<file path="config.mk">
export PLATFORM = asap7
export DESIGN_NAME = uart_apb_master_flat
export DESIGN_NICKNAME = d
export VERILOG_FILES = /design/src/rtl/uart_apb_pkg.sv /design/src/rtl/uart_apb_master_if.sv /design/src/rtl/uart_apb_cmd_fifo.sv /design/src/rtl/uart_apb_master.sv /design/src/flat_wrapper.sv
export SDC_FILE = /design/constraint.sdc
export NUM_CORES = 1
export LEC_CHECK = 0
export BUFFER_PORTS_ARGS = -buffer_cell BUFx2_ASAP7_75t_R
export CAP_MARGIN = 5
export CORE_ASPECT_RATIO = 0.7
export CORE_MARGIN = 1
export CORE_UTILIZATION = 40
export CORNER = BC
export DETAILED_ROUTE_END_ITERATION = 16
export GPL_ROUTABILITY_DRIVEN = 1
export GPL_TIMING_DRIVEN = 0
export RECOVER_POWER = 25
export SETUP_SLACK_MARGIN = 2.0
export SKIP_CTS_REPAIR_TIMING = 1
export SLEW_MARGIN = 10
export SYNTH_ARGS = -nofsm -noshare
export SYNTH_HDL_FRONTEND = slang
export SYNTH_SLANG_ARGS = --single-unit
</file>
<file path="constraint.sdc">
# times in ps, capacitances in fF
create_clock -name PCLK -period 330 [get_ports PCLK]
set_input_delay 0 -clock PCLK [delete_from_list [all_inputs] [get_ports PCLK]]
set_output_delay 0 -clock PCLK [all_outputs]
set_load 0.5 [all_outputs]
</file>
<file path="src/rtl/uart_apb_pkg.sv">
// rtl/uart_apb_pkg.sv - shared widths, FSM state and command type for uart_apb_master
// Contents: ADDR_W/DATA_W, state_t {IDLE, SETUP, ACCESS, RSP}, cmd_t {write, addr, wdata}.
package uart_apb_pkg;

  localparam int ADDR_W = 10;
  localparam int DATA_W = 16;

  typedef enum logic [1:0] {
    IDLE,
    SETUP,
    ACCESS,
    RSP
  } state_t;

  typedef struct packed {
    logic              write;
    logic [ADDR_W-1:0] addr;
    logic [DATA_W-1:0] wdata;
  } cmd_t;

endpackage

</file>
<file path="src/rtl/uart_apb_master_if.sv">
// rtl/uart_apb_master_if.sv - command/response handshake and APB2 bus bundle
// master: the bridge (drives cmd_ready, rsp_*, busy, PSEL/PENABLE/PWRITE/PADDR/PWDATA).
// slave : the environment (drives cmd_*, rsp_ready, PRDATA).
interface uart_apb_master_if;
  import uart_apb_pkg::*;

  logic              cmd_valid;
  logic              cmd_ready;
  logic              cmd_write;
  logic [ADDR_W-1:0] cmd_addr;
  logic [DATA_W-1:0] cmd_wdata;
  logic              rsp_valid;
  logic              rsp_ready;
  logic [DATA_W-1:0] rsp_rdata;
  logic              busy;
  logic              PSEL;
  logic              PENABLE;
  logic              PWRITE;
  logic [ADDR_W+1:2] PADDR;
  logic [DATA_W-1:0] PWDATA;
  logic [DATA_W-1:0] PRDATA;

  modport master (
    input  cmd_valid, cmd_write, cmd_addr, cmd_wdata, rsp_ready, PRDATA,
    output cmd_ready, rsp_valid, rsp_rdata, busy,
    output PSEL, PENABLE, PWRITE, PADDR, PWDATA
  );

  modport slave (
    output cmd_valid, cmd_write, cmd_addr, cmd_wdata, rsp_ready, PRDATA,
    input  cmd_ready, rsp_valid, rsp_rdata, busy,
    input  PSEL, PENABLE, PWRITE, PADDR, PWDATA
  );

endinterface

</file>
<file path="src/rtl/uart_apb_cmd_fifo.sv">
// rtl/uart_apb_cmd_fifo.sv - synchronous command FIFO, DEPTH entries of type T
// Ports: clk, resetn (sync active-low), push/din, pop, full, empty, head (entry at read pointer).
module uart_apb_cmd_fifo #(
  parameter int  DEPTH = 4,
  parameter type T     = logic [7:0]
) (
  input  logic clk,
  input  logic resetn,
  input  logic push,
  input  T     din,
  input  logic pop,
  output logic full,
  output logic empty,
  output T     head
);

  localparam int PTR_W = $clog2(DEPTH);

  T                 mem [DEPTH];
  logic [PTR_W-1:0] wr_ptr;
  logic [PTR_W-1:0] rd_ptr;
  logic [PTR_W:0]   count;
  logic             do_push;
  logic             do_pop;

  assign full    = (count == (PTR_W+1)'(DEPTH));
  assign empty   = (count == '0);
  assign do_push = push && !full;
  assign do_pop  = pop && !empty;
  assign head    = mem[rd_ptr];

  // DEPTH is a power of two, so the pointers wrap naturally at PTR_W bits.
  always_ff @(posedge clk) begin
    if (!resetn) begin
      wr_ptr <= '0;
      rd_ptr <= '0;
      count  <= '0;
    end else begin
      if (do_push) wr_ptr <= wr_ptr + PTR_W'(1);
      if (do_pop)  rd_ptr <= rd_ptr + PTR_W'(1);
      case ({do_push, do_pop})
        2'b10:   count <= count + (PTR_W+1)'(1);
        2'b01:   count <= count - (PTR_W+1)'(1);
        default: count <= count;
      endcase
    end
  end

  always_ff @(posedge clk) begin
    if (resetn && do_push) mem[wr_ptr] <= din;
  end

endmodule

</file>
<file path="src/rtl/uart_apb_master.sv">
// rtl/uart_apb_master.sv - queued command to APB2 initiator bridge
// Ports: PCLK, PRESETn (sync active-low), bus (uart_apb_master_if.master):
//   cmd_valid/cmd_ready/cmd_write/cmd_addr/cmd_wdata in, rsp_valid/rsp_ready/rsp_rdata out,
//   busy, PSEL/PENABLE/PWRITE/PADDR/PWDATA out, PRDATA in.
module uart_apb_master
  import uart_apb_pkg::*;
#(
  parameter int FIFO_DEPTH = 4
) (
  input  logic              PCLK,
  input  logic              PRESETn,
  uart_apb_master_if.master bus
);

  state_t            state;
  state_t            next_state;
  cmd_t              push_cmd;
  cmd_t              head;
  cmd_t              xfer;
  logic              fifo_full;
  logic              fifo_empty;
  logic              pop;
  logic              capture;
  logic [DATA_W-1:0] rdata_q;

  assign push_cmd = {bus.cmd_write, bus.cmd_addr, bus.cmd_wdata};

  uart_apb_cmd_fifo #(
    .DEPTH (FIFO_DEPTH),
    .T     (cmd_t)
  ) u_fifo (
    .clk    (PCLK),
    .resetn (PRESETn),
    .push   (bus.cmd_valid),
    .din    (push_cmd),
    .pop    (pop),
    .full   (fifo_full),
    .empty  (fifo_empty),
    .head   (head)
  );

  always_comb begin
    next_state = state;
    pop        = 1'b0;
    capture    = 1'b0;
    case (state)
      IDLE: begin
        if (!fifo_empty) begin
          pop        = 1'b1;
          next_state = SETUP;
        end
      end
      SETUP: next_state = ACCESS;
      ACCESS: begin
        if (!xfer.write) begin
          capture    = 1'b1;
          next_state = RSP;
        end else if (!fifo_empty) begin
          pop        = 1'b1;
          next_state = SETUP;
        end else begin
          next_state = IDLE;
        end
      end
      RSP: begin
        if (bus.rsp_ready) begin
          if (!fifo_empty) begin
            pop        = 1'b1;
            next_state = SETUP;
          end else begin
            next_state = IDLE;
          end
        end
      end
      default: next_state = IDLE;
    endcase
  end

  // The transfer registers feed the APB address/data pins directly, so they
  // keep the last transfer's values while idle; read transfers store zero data.
  always_ff @(posedge PCLK) begin
    if (!PRESETn) begin
      state   <= IDLE;
      xfer    <= '0;
      rdata_q <= '0;
    end else begin
      state <= next_state;
      if (pop) begin
        xfer.write <= head.write;
        xfer.addr  <= head.addr;
        xfer.wdata <= head.write ? head.wdata : '0;
      end
      if (capture) rdata_q <= bus.PRDATA;
    end
  end

  assign bus.cmd_ready = !fifo_full;
  assign bus.PSEL      = (state == SETUP) || (state == ACCESS);
  assign bus.PENABLE   = (state == ACCESS);
  assign bus.PWRITE    = xfer.write;
  assign bus.PADDR     = xfer.addr;
  assign bus.PWDATA    = xfer.wdata;
  assign bus.rsp_valid = (state == RSP);
  assign bus.rsp_rdata = rdata_q;
  assign bus.busy      = (state != IDLE) || !fifo_empty;

endmodule

</file>
<file path="src/flat_wrapper.sv">
// flat-port wrapper written by rule: the top's interface ports become plain ports
module uart_apb_master_flat import uart_apb_pkg::*;
#(
  parameter int FIFO_DEPTH = 4
)
  (PCLK, PRESETn, bus_cmd_valid, bus_cmd_write, bus_cmd_addr, bus_cmd_wdata, bus_rsp_ready, bus_PRDATA, bus_cmd_ready, bus_rsp_valid, bus_rsp_rdata, bus_busy, bus_PSEL, bus_PENABLE, bus_PWRITE, bus_PADDR, bus_PWDATA);
  uart_apb_master_if bus_i ();
  input  logic PCLK;
  input  logic PRESETn;
  input wire logic [$bits(bus_i.cmd_valid)-1:0] bus_cmd_valid;
  input wire logic [$bits(bus_i.cmd_write)-1:0] bus_cmd_write;
  input wire logic [$bits(bus_i.cmd_addr)-1:0] bus_cmd_addr;
  input wire logic [$bits(bus_i.cmd_wdata)-1:0] bus_cmd_wdata;
  input wire logic [$bits(bus_i.rsp_ready)-1:0] bus_rsp_ready;
  input wire logic [$bits(bus_i.PRDATA)-1:0] bus_PRDATA;
  output wire logic [$bits(bus_i.cmd_ready)-1:0] bus_cmd_ready;
  output wire logic [$bits(bus_i.rsp_valid)-1:0] bus_rsp_valid;
  output wire logic [$bits(bus_i.rsp_rdata)-1:0] bus_rsp_rdata;
  output wire logic [$bits(bus_i.busy)-1:0] bus_busy;
  output wire logic [$bits(bus_i.PSEL)-1:0] bus_PSEL;
  output wire logic [$bits(bus_i.PENABLE)-1:0] bus_PENABLE;
  output wire logic [$bits(bus_i.PWRITE)-1:0] bus_PWRITE;
  output wire logic [$bits(bus_i.PADDR)-1:0] bus_PADDR;
  output wire logic [$bits(bus_i.PWDATA)-1:0] bus_PWDATA;
  assign bus_i.cmd_valid = bus_cmd_valid;
  assign bus_i.cmd_write = bus_cmd_write;
  assign bus_i.cmd_addr = bus_cmd_addr;
  assign bus_i.cmd_wdata = bus_cmd_wdata;
  assign bus_i.rsp_ready = bus_rsp_ready;
  assign bus_i.PRDATA = bus_PRDATA;
  assign bus_cmd_ready = bus_i.cmd_ready;
  assign bus_rsp_valid = bus_i.rsp_valid;
  assign bus_rsp_rdata = bus_i.rsp_rdata;
  assign bus_busy = bus_i.busy;
  assign bus_PSEL = bus_i.PSEL;
  assign bus_PENABLE = bus_i.PENABLE;
  assign bus_PWRITE = bus_i.PWRITE;
  assign bus_PADDR = bus_i.PADDR;
  assign bus_PWDATA = bus_i.PWDATA;
  uart_apb_master #(.FIFO_DEPTH(FIFO_DEPTH)) u_core (.PCLK(PCLK), .PRESETn(PRESETn), .bus(bus_i));
endmodule
</file>
==> impl_metrics.py, run 1 <==
metrics = {
    "status": {
        "status": "finished, violations left",
        "violations": "negative hold slack",
    },
    "final_layout": {
        "diodes": 0,
        "final_nets": 1170,
        "multi_input_area_um2": 46.7,
        "utilization_pct": 52.9,
        "final_cell_mix": "BUFx2 (331), DFFHQNx1 (162), NAND2x1 (114), INVx1 (107), AO21x1 (92)",
        "fill_cells": 1410,
        "drive_gt1_share_pct": 48.5,
        "seq_area_um2": 47.2,
        "final_common_cell": "BUFx2",
        "area_growth_pct": 29.1,
    },
    "place": {
        "place_congestion": 0.545,
        "io_buffers": 94,
        "detailed_place_hpwl_mm": 1.58,
    },
    "hold_path": {
        "min_from": "bus_PRDATA[0]",
        "hp-class": "input port to flop",
        "hold-path-cell-count": 5,
        "min_to": "u_core.bus.rsp_rdata[0]$_SDFFE_PN0P_",
    },
    "critical_path": {
        "end_kind": "flop",
        "r2r-end": "u_core.bus.PWDATA[1]$_SDFFE_PN0P_",
        "r2r_cells": 6,
        "cp_slowest_stage_delay_ps": 58,
        "crit_family": "compound AO/OA/AOI/OAI gates",
        "critPathLaunchType": "flop",
        "path_cells": "INVx1 > OA211x2 > OA211x2 > BUFx6f > AO22x2 > AND2x4",
        "path_common_cell": "OA211x2",
        "critPathKind": "flop to flop",
        "worst-path-max-fanout": 10,
        "crit_arrival_ps": 280,
        "cp_slowest_cell": "DFFHQNx1",
        "r2r_slack_ps": 105,
        "crit_buf_inv": 2,
        "cp.required_ps": 385,
    },
    "route": {
        "ant_nets": 0,
        "drt_iter0_markers": 171,
        "drt-pass1-iter-count": 4,
        "wl_m3_um": 991,
        "m2_length_mm": 1.12,
        "finalWirelength_mm": 2.34,
        "remaining_drc_errors": 0,
        "routedWlPerCell_um": 1.90,
        "num_vias": 7804,
        "wl_m4_um": 172,
        "via_per_inst": 6.33,
    },
    "logic_synthesis": {
        "synth_top_area_share_pct": 45.3,
        "async_reset_ff_share_pct": 0,
        "synth-seq-cells": 162,
        "ys_top_cells_by_area": "DFFHQNx1 (45%), NAND2x1 (9.6%), AO21x1 (7.7%), OA211x2 (7.3%), NOR2x1 (6.0%)",
        "synthesis.nets": 851,
        "synth.distinct_cells": 30,
        "ys_dominant_reg_cell": "DFFHQNx1",
        "synth_top_area_cell": "DFFHQNx1",
        "synth_cells": 804,
        "syn_area_per_cell_um2": 0.130,
        "ys_seq_area_share_pct": 45.3,
        "syn-cell-area_um2": 104,
        "ys_warn_count": 1,
    },
    "floorplanning": {
        "num_io_pins": 95,
        "core_area_um2": 254,
        "fp-row-count": 49,
        "die_w_um": 21.3,
        "die_h_um": 15.5,
        "initial_core_util_pct": 41.0,
        "fp.dieArea_um2": 330,
    },
    "grt": {
        "grt_pass1_wl_mm": 3.36,
        "grt.total_usage_pct": 8.19,
        "grt-ovfl-total": 0,
        "grt_max_degree": 17,
        "grt_pass1_vias": 6194,
    },
    "sta": {
        "rsz0062_at_grt": "false",
        "max_freq_ghz": 4.44,
        "finalCriticalPeriod_ps": 225,
        "finalSetupTns_ps": 0,
        "period_share_pct": 68.2,
        "timing.slew.headroom_pct": 83.0,
        "slew_violations": 0,
        "tightest_slew_ps": 54.3,
        "skew_ps": 10.2,
        "hold_violations": 13,
        "whs_ps": -11.1,
        "setup_viol": 0,
    },
    "clock_network": {
        "cts_max_level": 4,
        "clock-sinks": 162,
        "cts.path.max_buffers": 2,
        "clk_pin_slew_ps": 13,
        "clockRootBuffer": "BUFx4",
        "cts_made_buffers": 17,
        "cts_tree": "done",
        "worstSkewPairLatency_ps": 68,
    },
    "pwr": {
        "leakagePower_nw": 85.8,
        "max-vdd-ir-drop_v": 0.00703,
        "power_mw": 3.69,
        "p_per_area_nw_per_um2": 27400,
    },
    "flow_run": {
        "drv_cap": 0,
    },
}
## worst register-to-register path: stages (launching register included)
cell      delay [ps]
DFFHQNx1          58
INVx1             32
OA211x2           40
OA211x2           30
BUFx6f            19
AO22x2            21
AND2x4            13
## per-layer routing
layer / share of wire, % / GRT usage (%)
M2: 48 / 22.1
M6: 0 / 0
M7: 0 / 0
M4: 7.4 / 2.91
M3: 42 / 13.6
M5: 2.3 / 1.79
## stage by stage
stage / setup slack [ps] / hold slack, ps / instances / instance area, um2
3_3_place_gp: 114 / 19.7 / 996 / 114
2_1_floorplan: 139 / 3.58 / 804 / 104
3_5_place_dp: 113 / 19.9 / 996 / 114
4_1_cts: 111 / -48.4 / 1027 / 120
6_report: 105 / -11.1 / 1233 / 135
5_1_grt: 99.8 / -12.4 / 1233 / 135
## final cells by class
cell class / count / share of cell area, %
Buffer: 56 / 4.12
Clock buffer: 23 / 3.70
Clock inverter: 8 / 0.541
Inverter: 107 / 3.48
Multi-Input combinational cell: 479 / 34.7
Sequential cell: 162 / 35.1
Tap cell: 98 / 2.12
Timing Repair Buffer: 300 / 16.2
## how the worst max path moves through the flow
stage	start	to	slack, ps	cells past startpoint
4_1_cts	flop	u_core.bus.PWDATA[1]$_SDFFE_PN0P_	111	6
2_1_floorplan	u_core.u_fifo.count[0]$_SDFFE_PN0P_	u_core.u_fifo.mem[3][10]$_DFFE_PP_	139	7
6_report	flop	u_core.bus.PWDATA[1]$_SDFFE_PN0P_	105	6
3_5_place_dp	flop	u_core.bus.PWDATA[4]$_SDFFE_PN0P_	113	6
3_3_place_gp	flop	u_core.bus.PWDATA[4]$_SDFFE_PN0P_	114	6
5_1_grt	flop	u_core.bus.PWDATA[1]$_SDFFE_PN0P_	100	6
## synth_stat cells, types with 4 or more instances
master and n:
DFFHQNx1 162, NAND2x1 114, INVx1 107, AO21x1 92
NOR2x1 72, OA211x2 65, OA21x2 56, BUFx2 28
BUFx3 16, AND2x2 15, OR3x1 13, AND2x4 9
AO22x2 9, AO22x1 7, BUFx6f 7, AND3x1 5
BUFx12f 4
## cell families (layout without fill, tap and decap cells)
group           Yosys count  after routing  synth area share [%]
xor+xnor                  5              5                 0.769
compound gates          236            236                  23.4
simple gates            238            238                  20.6
flops                   162            162                  45.3
buf+inv                 163            494                  9.89
## state kept, by name (all words and copies together) (netlist names), named ones only
| name | cells |
|---|---|
| u_core.bus.PWDATA | 16 |
| u_core.bus.PADDR | 10 |
| u_core.bus.PWRITE | 1 |
| u_core.u_fifo.count | 3 |
| u_core.u_fifo.mem | 108 |
| u_core.state | 2 |
| u_core.bus.rsp_rdata | 16 |
| u_core.u_fifo.wr_ptr | 2 |
| u_core.u_fifo.rd_ptr | 2 |
## power by group
part / internal [mW] / total [mW] / switching [mW] / leakage [nW]
combinational: 0.868 / 1.49 / 0.623 / 56.0
clock: 0.442 / 0.747 / 0.304 / 5.35
sequential: 1.25 / 1.45 / 0.196 / 24.5
total: 2.56 / 3.69 / 1.12 / 85.8
Power figures use the tool's default switching activity.
==> run 2: changes to the inputs <==
Clock period 330 ps to 180 ps, I/O delays scaled along.
==> run 2 against run 1 <==
The run ends with negative setup slack unresolved. Register-to-register slack worse by 120 ps. Global-route usage about the same. Worst hold slack better by 12 ps. Sequential power up 84%. Critical path depth up 1.
==> impl_metrics.py, run 2 (same netlist as run 1, synthesis figures left out) <==
metrics = {
    "pwr": {
        "leakagePower_nw": 96.7,
        "power_mw": 6.76,
        "max-vdd-ir-drop_v": 0.0117,
        "p_per_area_nw_per_um2": 48100,
    },
    "sta": {
        "fin_ws_ps": -13.5,
        "slew_violations": 0,
        "timing.slew.headroom_pct": 85.5,
        "setup_viol": 119,
        "rsz0062_at_grt": "true",
        "hold_violations": 0,
        "skew_ps": 3.81,
        "tightest_slew_ps": 46.5,
        "finalCriticalPeriod_ps": 194,
        "max_freq_ghz": 5.17,
        "period_share_pct": 108,
    },
    "floorplanning": {
        "core_area_um2": 254,
        "die_w_um": 21.3,
        "num_io_pins": 95,
        "initial_core_util_pct": 41.0,
        "fp.dieArea_um2": 330,
        "fp-row-count": 49,
        "die_h_um": 15.5,
    },
    "final_layout": {
        "final_common_cell": "BUFx2",
        "final_cell_mix": "BUFx2 (291), DFFHQNx1 (158), INVx1 (106), NAND2x1 (102), AO21x1 (92)",
        "area_growth_pct": 34.8,
        "largest_register": "u_core.u_fifo.mem",
        "drive_gt1_share_pct": 51.3,
        "largest_reg_flops": 108,
        "design_area_um2": 141,
        "final_nets": 1185,
        "diodes": 0,
    },
    "clock_network": {
        "cts.path.max_buffers": 2,
        "clock-sinks": 162,
        "cts_made_buffers": 17,
        "cts_max_level": 4,
        "clk_pin_slew_ps": 14,
        "worstSkewPairLatency_ps": 64,
        "clockRootBuffer": "BUFx4",
        "cts_tree": "done",
    },
    "critical_path": {
        "crit_family": "simple AND/OR/NAND/NOR gates",
        "path_cells": "NAND2x2 > OA21x2 > AND4x1 > BUFx6f > BUFx12f > NOR2x1 > AO21x1",
        "cp_slowest_cell": "DFFHQNx2",
        "critPathKind": "flop to flop",
        "crit_arrival_ps": 251,
        "crit_buf_inv": 2,
        "worst-path-max-fanout": 6,
        "regToRegStartpoint": "u_core.u_fifo.count[0]$_SDFFE_PN0P_",
        "end_kind": "flop",
        "critPathLaunchType": "flop",
        "startpoint": "u_core.u_fifo.count[0]$_SDFFE_PN0P_",
        "cp.required_ps": 238,
        "cp_slowest_stage_delay_ps": 52,
    },
    "route": {
        "drt-pass1-iter-count": 4,
        "ant_nets": 0,
        "num_vias": 8066,
        "finalWirelength_mm": 2.47,
        "drt_iter0_markers": 107,
        "routedWlPerCell_um": 1.98,
        "via_per_inst": 6.46,
        "remaining_drc_errors": 0,
    },
    "status": {
        "status": "finished, violations left",
        "violations": "negative setup slack",
    },
    "place": {
        "place_congestion": 0.551,
        "placed_cell_area_um2": 115,
        "detailed_place_hpwl_mm": 1.58,
        "io_buffers": 94,
    },
    "grt": {
        "grt_pass1_vias": 6188,
        "grt.total_usage_pct": 8.23,
        "grt_max_degree": 17,
        "grt_pass1_wl_mm": 3.37,
        "grt-ovfl-total": 0,
    },
    "hold_path": {
        "hp-class": "input port to flop",
        "min_from": "bus_cmd_addr[2]",
    },
    "flow_run": {
        "drv_cap": 0,
    },
}
-- run 2: power breakdown --
part           internal [mW]  switching (mW)  total (mW)  leakage (nW)
Combinational           1.69            1.18        2.87          67.5
Sequential              2.30           0.366        2.67          24.6
Clock                  0.637           0.589        1.23          4.53
-- run 2: area by class of cell --
type	instances	area, um2
repair buffers	315	24.4
fillers	1435	114
clock buffers	20	3.83
multi-input cells	479	47.7
inverters	107	4.69
clock inverters	12	1.59
well taps	98	2.86
flip-flops and latches	162	47.3
plain buffers	56	8.22
-- run 2: final timing paths --
path / to / slack [ps] / cells after the start
worst max-delay path: u_core.u_fifo.mem[1][15]$_DFFE_PP_ / -14 / 7
worst min-delay path: u_core.u_fifo.mem[2][18]$_DFFE_PP_ / 1 / 6
worst max register to register: u_core.u_fifo.mem[1][15]$_DFFE_PP_ / -14 / 7
worst min register to register: u_core.u_fifo.mem[3][16]$_DFFE_PP_ / 45 / 2
-- run 2: metrics by stage --
stage | util, % | worst slack (ps) | std cells | hold slack, ps | TNS, ps
2_1_floorplan | - | -2.20 | 804 | 3.58 | -180
3_3_place_gp | 45.2 | -26.6 | 996 | 19.8 | -2132
3_5_place_dp | 45.2 | -26.4 | 996 | 20.0 | -2036
4_1_cts | 47.3 | -28.6 | 1028 | -48.0 | -1913
5_1_grt | 55.3 | -18.9 | 1249 | -0.342 | -1638
6_report | 55.3 | -13.5 | 1249 | 1.31 | -1124
-- run 2: worst reg2reg max path, stage by stage, from the launching register on --
cell and delay, ps:
DFFHQNx2 52, NAND2x2 17, OA21x2 22, AND4x1 31, BUFx6f 21, BUFx12f 21
NOR2x1 8, AO21x1 16
-- run 2: per-layer routing --
metal	track usage, %	wire (um)	vias up
M7	0	0	-
M6	0	0	0
M5	2.23	59	0
M4	2.48	166	69
M3	13.4	1060	369
M2	22.6	1190	4343
M1	-	-	3285
==> run 3: changes to the inputs <==
Settings changed: ABC_AREA set to 1, CORE_ASPECT_RATIO 0.7 to 0.9.
Clock period 180 ps to 176 ps, I/O delays scaled along.
==> run 3 against run 2 <==
The run still ends with negative setup slack unresolved. Via count is 2.5% higher. Worst hold slack worse by 0.45 ps. Global-route usage is 0.22 points lower. Setup slack worse by 11 ps. Register-to-register slack worse by 11 ps. Largest cell class unchanged. Largest power group unchanged. Highest routed layer unchanged.
==> impl_metrics.py, run 3 <==
metrics = {
    "status": {
        "status": "finished, violations left",
        "violations": "negative setup slack",
    },
    "pwr": {
        "max-vdd-ir-drop_v": 0.0147,
        "p_per_area_nw_per_um2": 57900,
        "leakagePower_nw": 101,
        "power_mw": 8.50,
    },
    "sta": {
        "max_freq_ghz": 5.00,
        "finalCriticalPeriod_ps": 200,
        "tightest_slew_ps": 58.1,
        "finalSetupTns_ps": -2345,
        "rsz0062_at_grt": "true",
        "hold_violations": 0,
        "setup_viol": 138,
        "skew_ps": 4.02,
        "period_share_pct": 114,
        "timing.slew.headroom_pct": 81.9,
        "whs_ps": 0.866,
        "slew_violations": 0,
        "fin_ws_ps": -24.0,
    },
    "final_layout": {
        "fin_cells": 1282,
        "diodes": 0,
        "seq_area_um2": 47.3,
        "utilization_pct": 57.1,
        "largest_reg_flops": 108,
        "multi_input_area_um2": 53.8,
        "design_area_um2": 147,
        "area_growth_pct": 40.1,
        "fill_cells": 1352,
        "final_common_cell": "BUFx2",
        "largest_register": "u_core.u_fifo.mem",
        "final_cell_mix": "BUFx2 (306), OA21x2 (164), DFFHQNx1 (160), NAND2x1 (136), AO21x1 (125)",
        "final_nets": 1206,
        "drive_gt1_share_pct": 56.4,
    },
    "grt": {
        "grt_max_degree": 17,
        "grt_pass1_wl_mm": 3.35,
        "grt-ovfl-total": 0,
        "grt_pass1_vias": 6427,
        "grt.total_usage_pct": 8.02,
    },
    "clock_network": {
        "cts.path.max_buffers": 2,
        "worstSkewPairLatency_ps": 64,
        "cts_tree": "done",
        "clk_pin_slew_ps": 15,
        "clockRootBuffer": "BUFx4",
        "cts_max_level": 4,
        "clock-sinks": 162,
        "cts_made_buffers": 17,
    },
    "logic_synthesis": {
        "post-synth-top-count-cell": "OA21x2",
        "synthesis.nets": 833,
        "synth.distinct_cells": 22,
        "synth-seq-cells": 162,
        "synth_top_area_share_pct": 45.1,
        "synth_comb_area_leader": "compound AO/OA/AOI/OAI gates",
        "synth-simple-area-share_pct": 18.6,
        "synth_top_area_cell": "DFFHQNx1",
        "syn-cell-area_um2": 105,
        "ys_seq_area_share_pct": 45.1,
        "yosys-top-cells-count": "OA21x2 (164), DFFHQNx1 (162), NAND2x1 (148), AO21x1 (125), INVx1 (54)",
        "syn_area_per_cell_um2": 0.133,
        "ys_dominant_reg_cell": "DFFHQNx1",
        "synth_cells": 786,
        "ys_top_cells_by_area": "DFFHQNx1 (45%), OA21x2 (16%), NAND2x1 (12%), AO21x1 (10%), NAND3x1 (2.8%)",
        "synthAdderAreaFrac_pct": 0,
        "ys_warn_count": 1,
        "synthXorXnorAreaFrac_pct": 0.153,
        "synth_compound_area_share_pct": 29.0,
        "async_reset_ff_share_pct": 0,
    },
    "floorplanning": {
        "num_io_pins": 95,
        "fp-row-count": 56,
        "die_w_um": 19.1,
        "core_area_um2": 257,
        "die_h_um": 17.3,
        "fp.dieArea_um2": 331,
        "initial_core_util_pct": 40.7,
    },
    "critical_path": {
        "r2r-end": "u_core.u_fifo.mem[1][15]$_DFFE_PP_",
        "worst-path-max-fanout": 6,
        "crit_arrival_ps": 254,
        "end_kind": "flop",
        "critPathLaunchType": "flop",
        "r2r_cells": 7,
        "regToRegStartpoint": "u_core.u_fifo.count[1]$_SDFFE_PN0P_",
        "r2r_slack_ps": -24,
        "cp.required_ps": 230,
        "critPathKind": "flop to flop",
        "worstSetupEndpoint": "u_core.u_fifo.mem[1][15]$_DFFE_PP_",
        "startpoint": "u_core.u_fifo.count[1]$_SDFFE_PN0P_",
    },
    "flow_run": {
        "drv_cap": 0,
    },
    "route": {
        "remaining_drc_errors": 0,
        "drt_iter0_markers": 121,
        "num_vias": 8270,
        "via_per_inst": 6.45,
        "finalWirelength_mm": 2.50,
        "ant_nets": 0,
        "drt-pass1-iter-count": 3,
        "routedWlPerCell_um": 1.95,
    },
    "place": {
        "placed_cell_area_um2": 116,
        "post-place-ws_ps": -37.5,
        "detailed_place_hpwl_mm": 1.51,
        "place_congestion": 0.525,
        "placedCellCount": 991,
        "io_buffers": 93,
    },
    "hold_path": {
        "hp-class": "input port to flop",
    },
}
## run 3: cell types whose count changed after synthesis, moves of 17 or more
cell and delta:
OA21x2 +108, OA211x2 -65, NOR2x1 -58, INVx1 -53, NAND2x1 +34, AO21x1 +33
NAND3x1 +18, AOI21x1 +17
## run 3: final cells by class
cell class,count,share of cell area [%]
Clock buffer,22,3.43
Buffer,50,4.16
Tap cell,112,2.23
Sequential cell,162,32.2
Multi-Input combinational cell,517,36.7
Inverter,59,2.00
Clock inverter,8,0.497
Timing Repair Buffer,352,18.8
## run 3: layer usage
layer / wire (um) / global-route usage (%) / vias to the layer above
M2: 1110 / 20.7 / 4512
M1: - / - / 3329
M6: 0 / 0 / 0
M4: 156 / 2.28 / 72
M7: 0 / 0 / -
M5: 74 / 2.00 / 0
M3: 1150 / 14.5 / 357
## run 3: worst min path at each step
stage / start / to / slack [ps] / depth (start not counted)
after global routing: bus_cmd_wdata[8] / u_core.u_fifo.mem[0][8]$_DFFE_PP_ / -0.3 / 6
after CTS: bus_PRDATA[6] / u_core.bus.rsp_rdata[6]$_SDFFE_PN0P_ / -50 / 2
after detailed placement: bus_PRDATA[6] / u_core.bus.rsp_rdata[6]$_SDFFE_PN0P_ / 17 / 2
final: bus_cmd_wdata[10] / u_core.u_fifo.mem[0][10]$_DFFE_PP_ / 0.9 / 6
after floorplan: bus_PRDATA[0] / u_core.bus.rsp_rdata[0]$_SDFFE_PN0P_ / 6 / 1
after global placement: bus_PRDATA[1] / u_core.bus.rsp_rdata[1]$_SDFFE_PN0P_ / 17 / 2
## run 3: power breakdown
group	internal [mW]	leakage, nW	total, mW	switching, mW
clock	0.844	5.45	1.41	0.571
combinational	2.26	71.5	4.21	1.95
sequential	2.50	24.1	2.88	0.388
total	5.60	101	8.50	2.90
## run 3: cell families after synthesis
| kind of cell | count (synthesis) |
|---|---|
| AO/OA/AOI/OAI | 312 |
| AND/OR/NAND/NOR | 200 |
| flip-flops | 162 |
| XOR/XNOR | 1 |
| buffers and inverters | 111 |
## run 3: critical path, cell delays in order (launching register included)
cell and delay, ps:
DFFHQNx2 51, NAND2x2 16, OAI21x1 23, NOR2x2 25, NAND2x2 19, BUFx3 25
NAND2x1 10, OA21x2 16
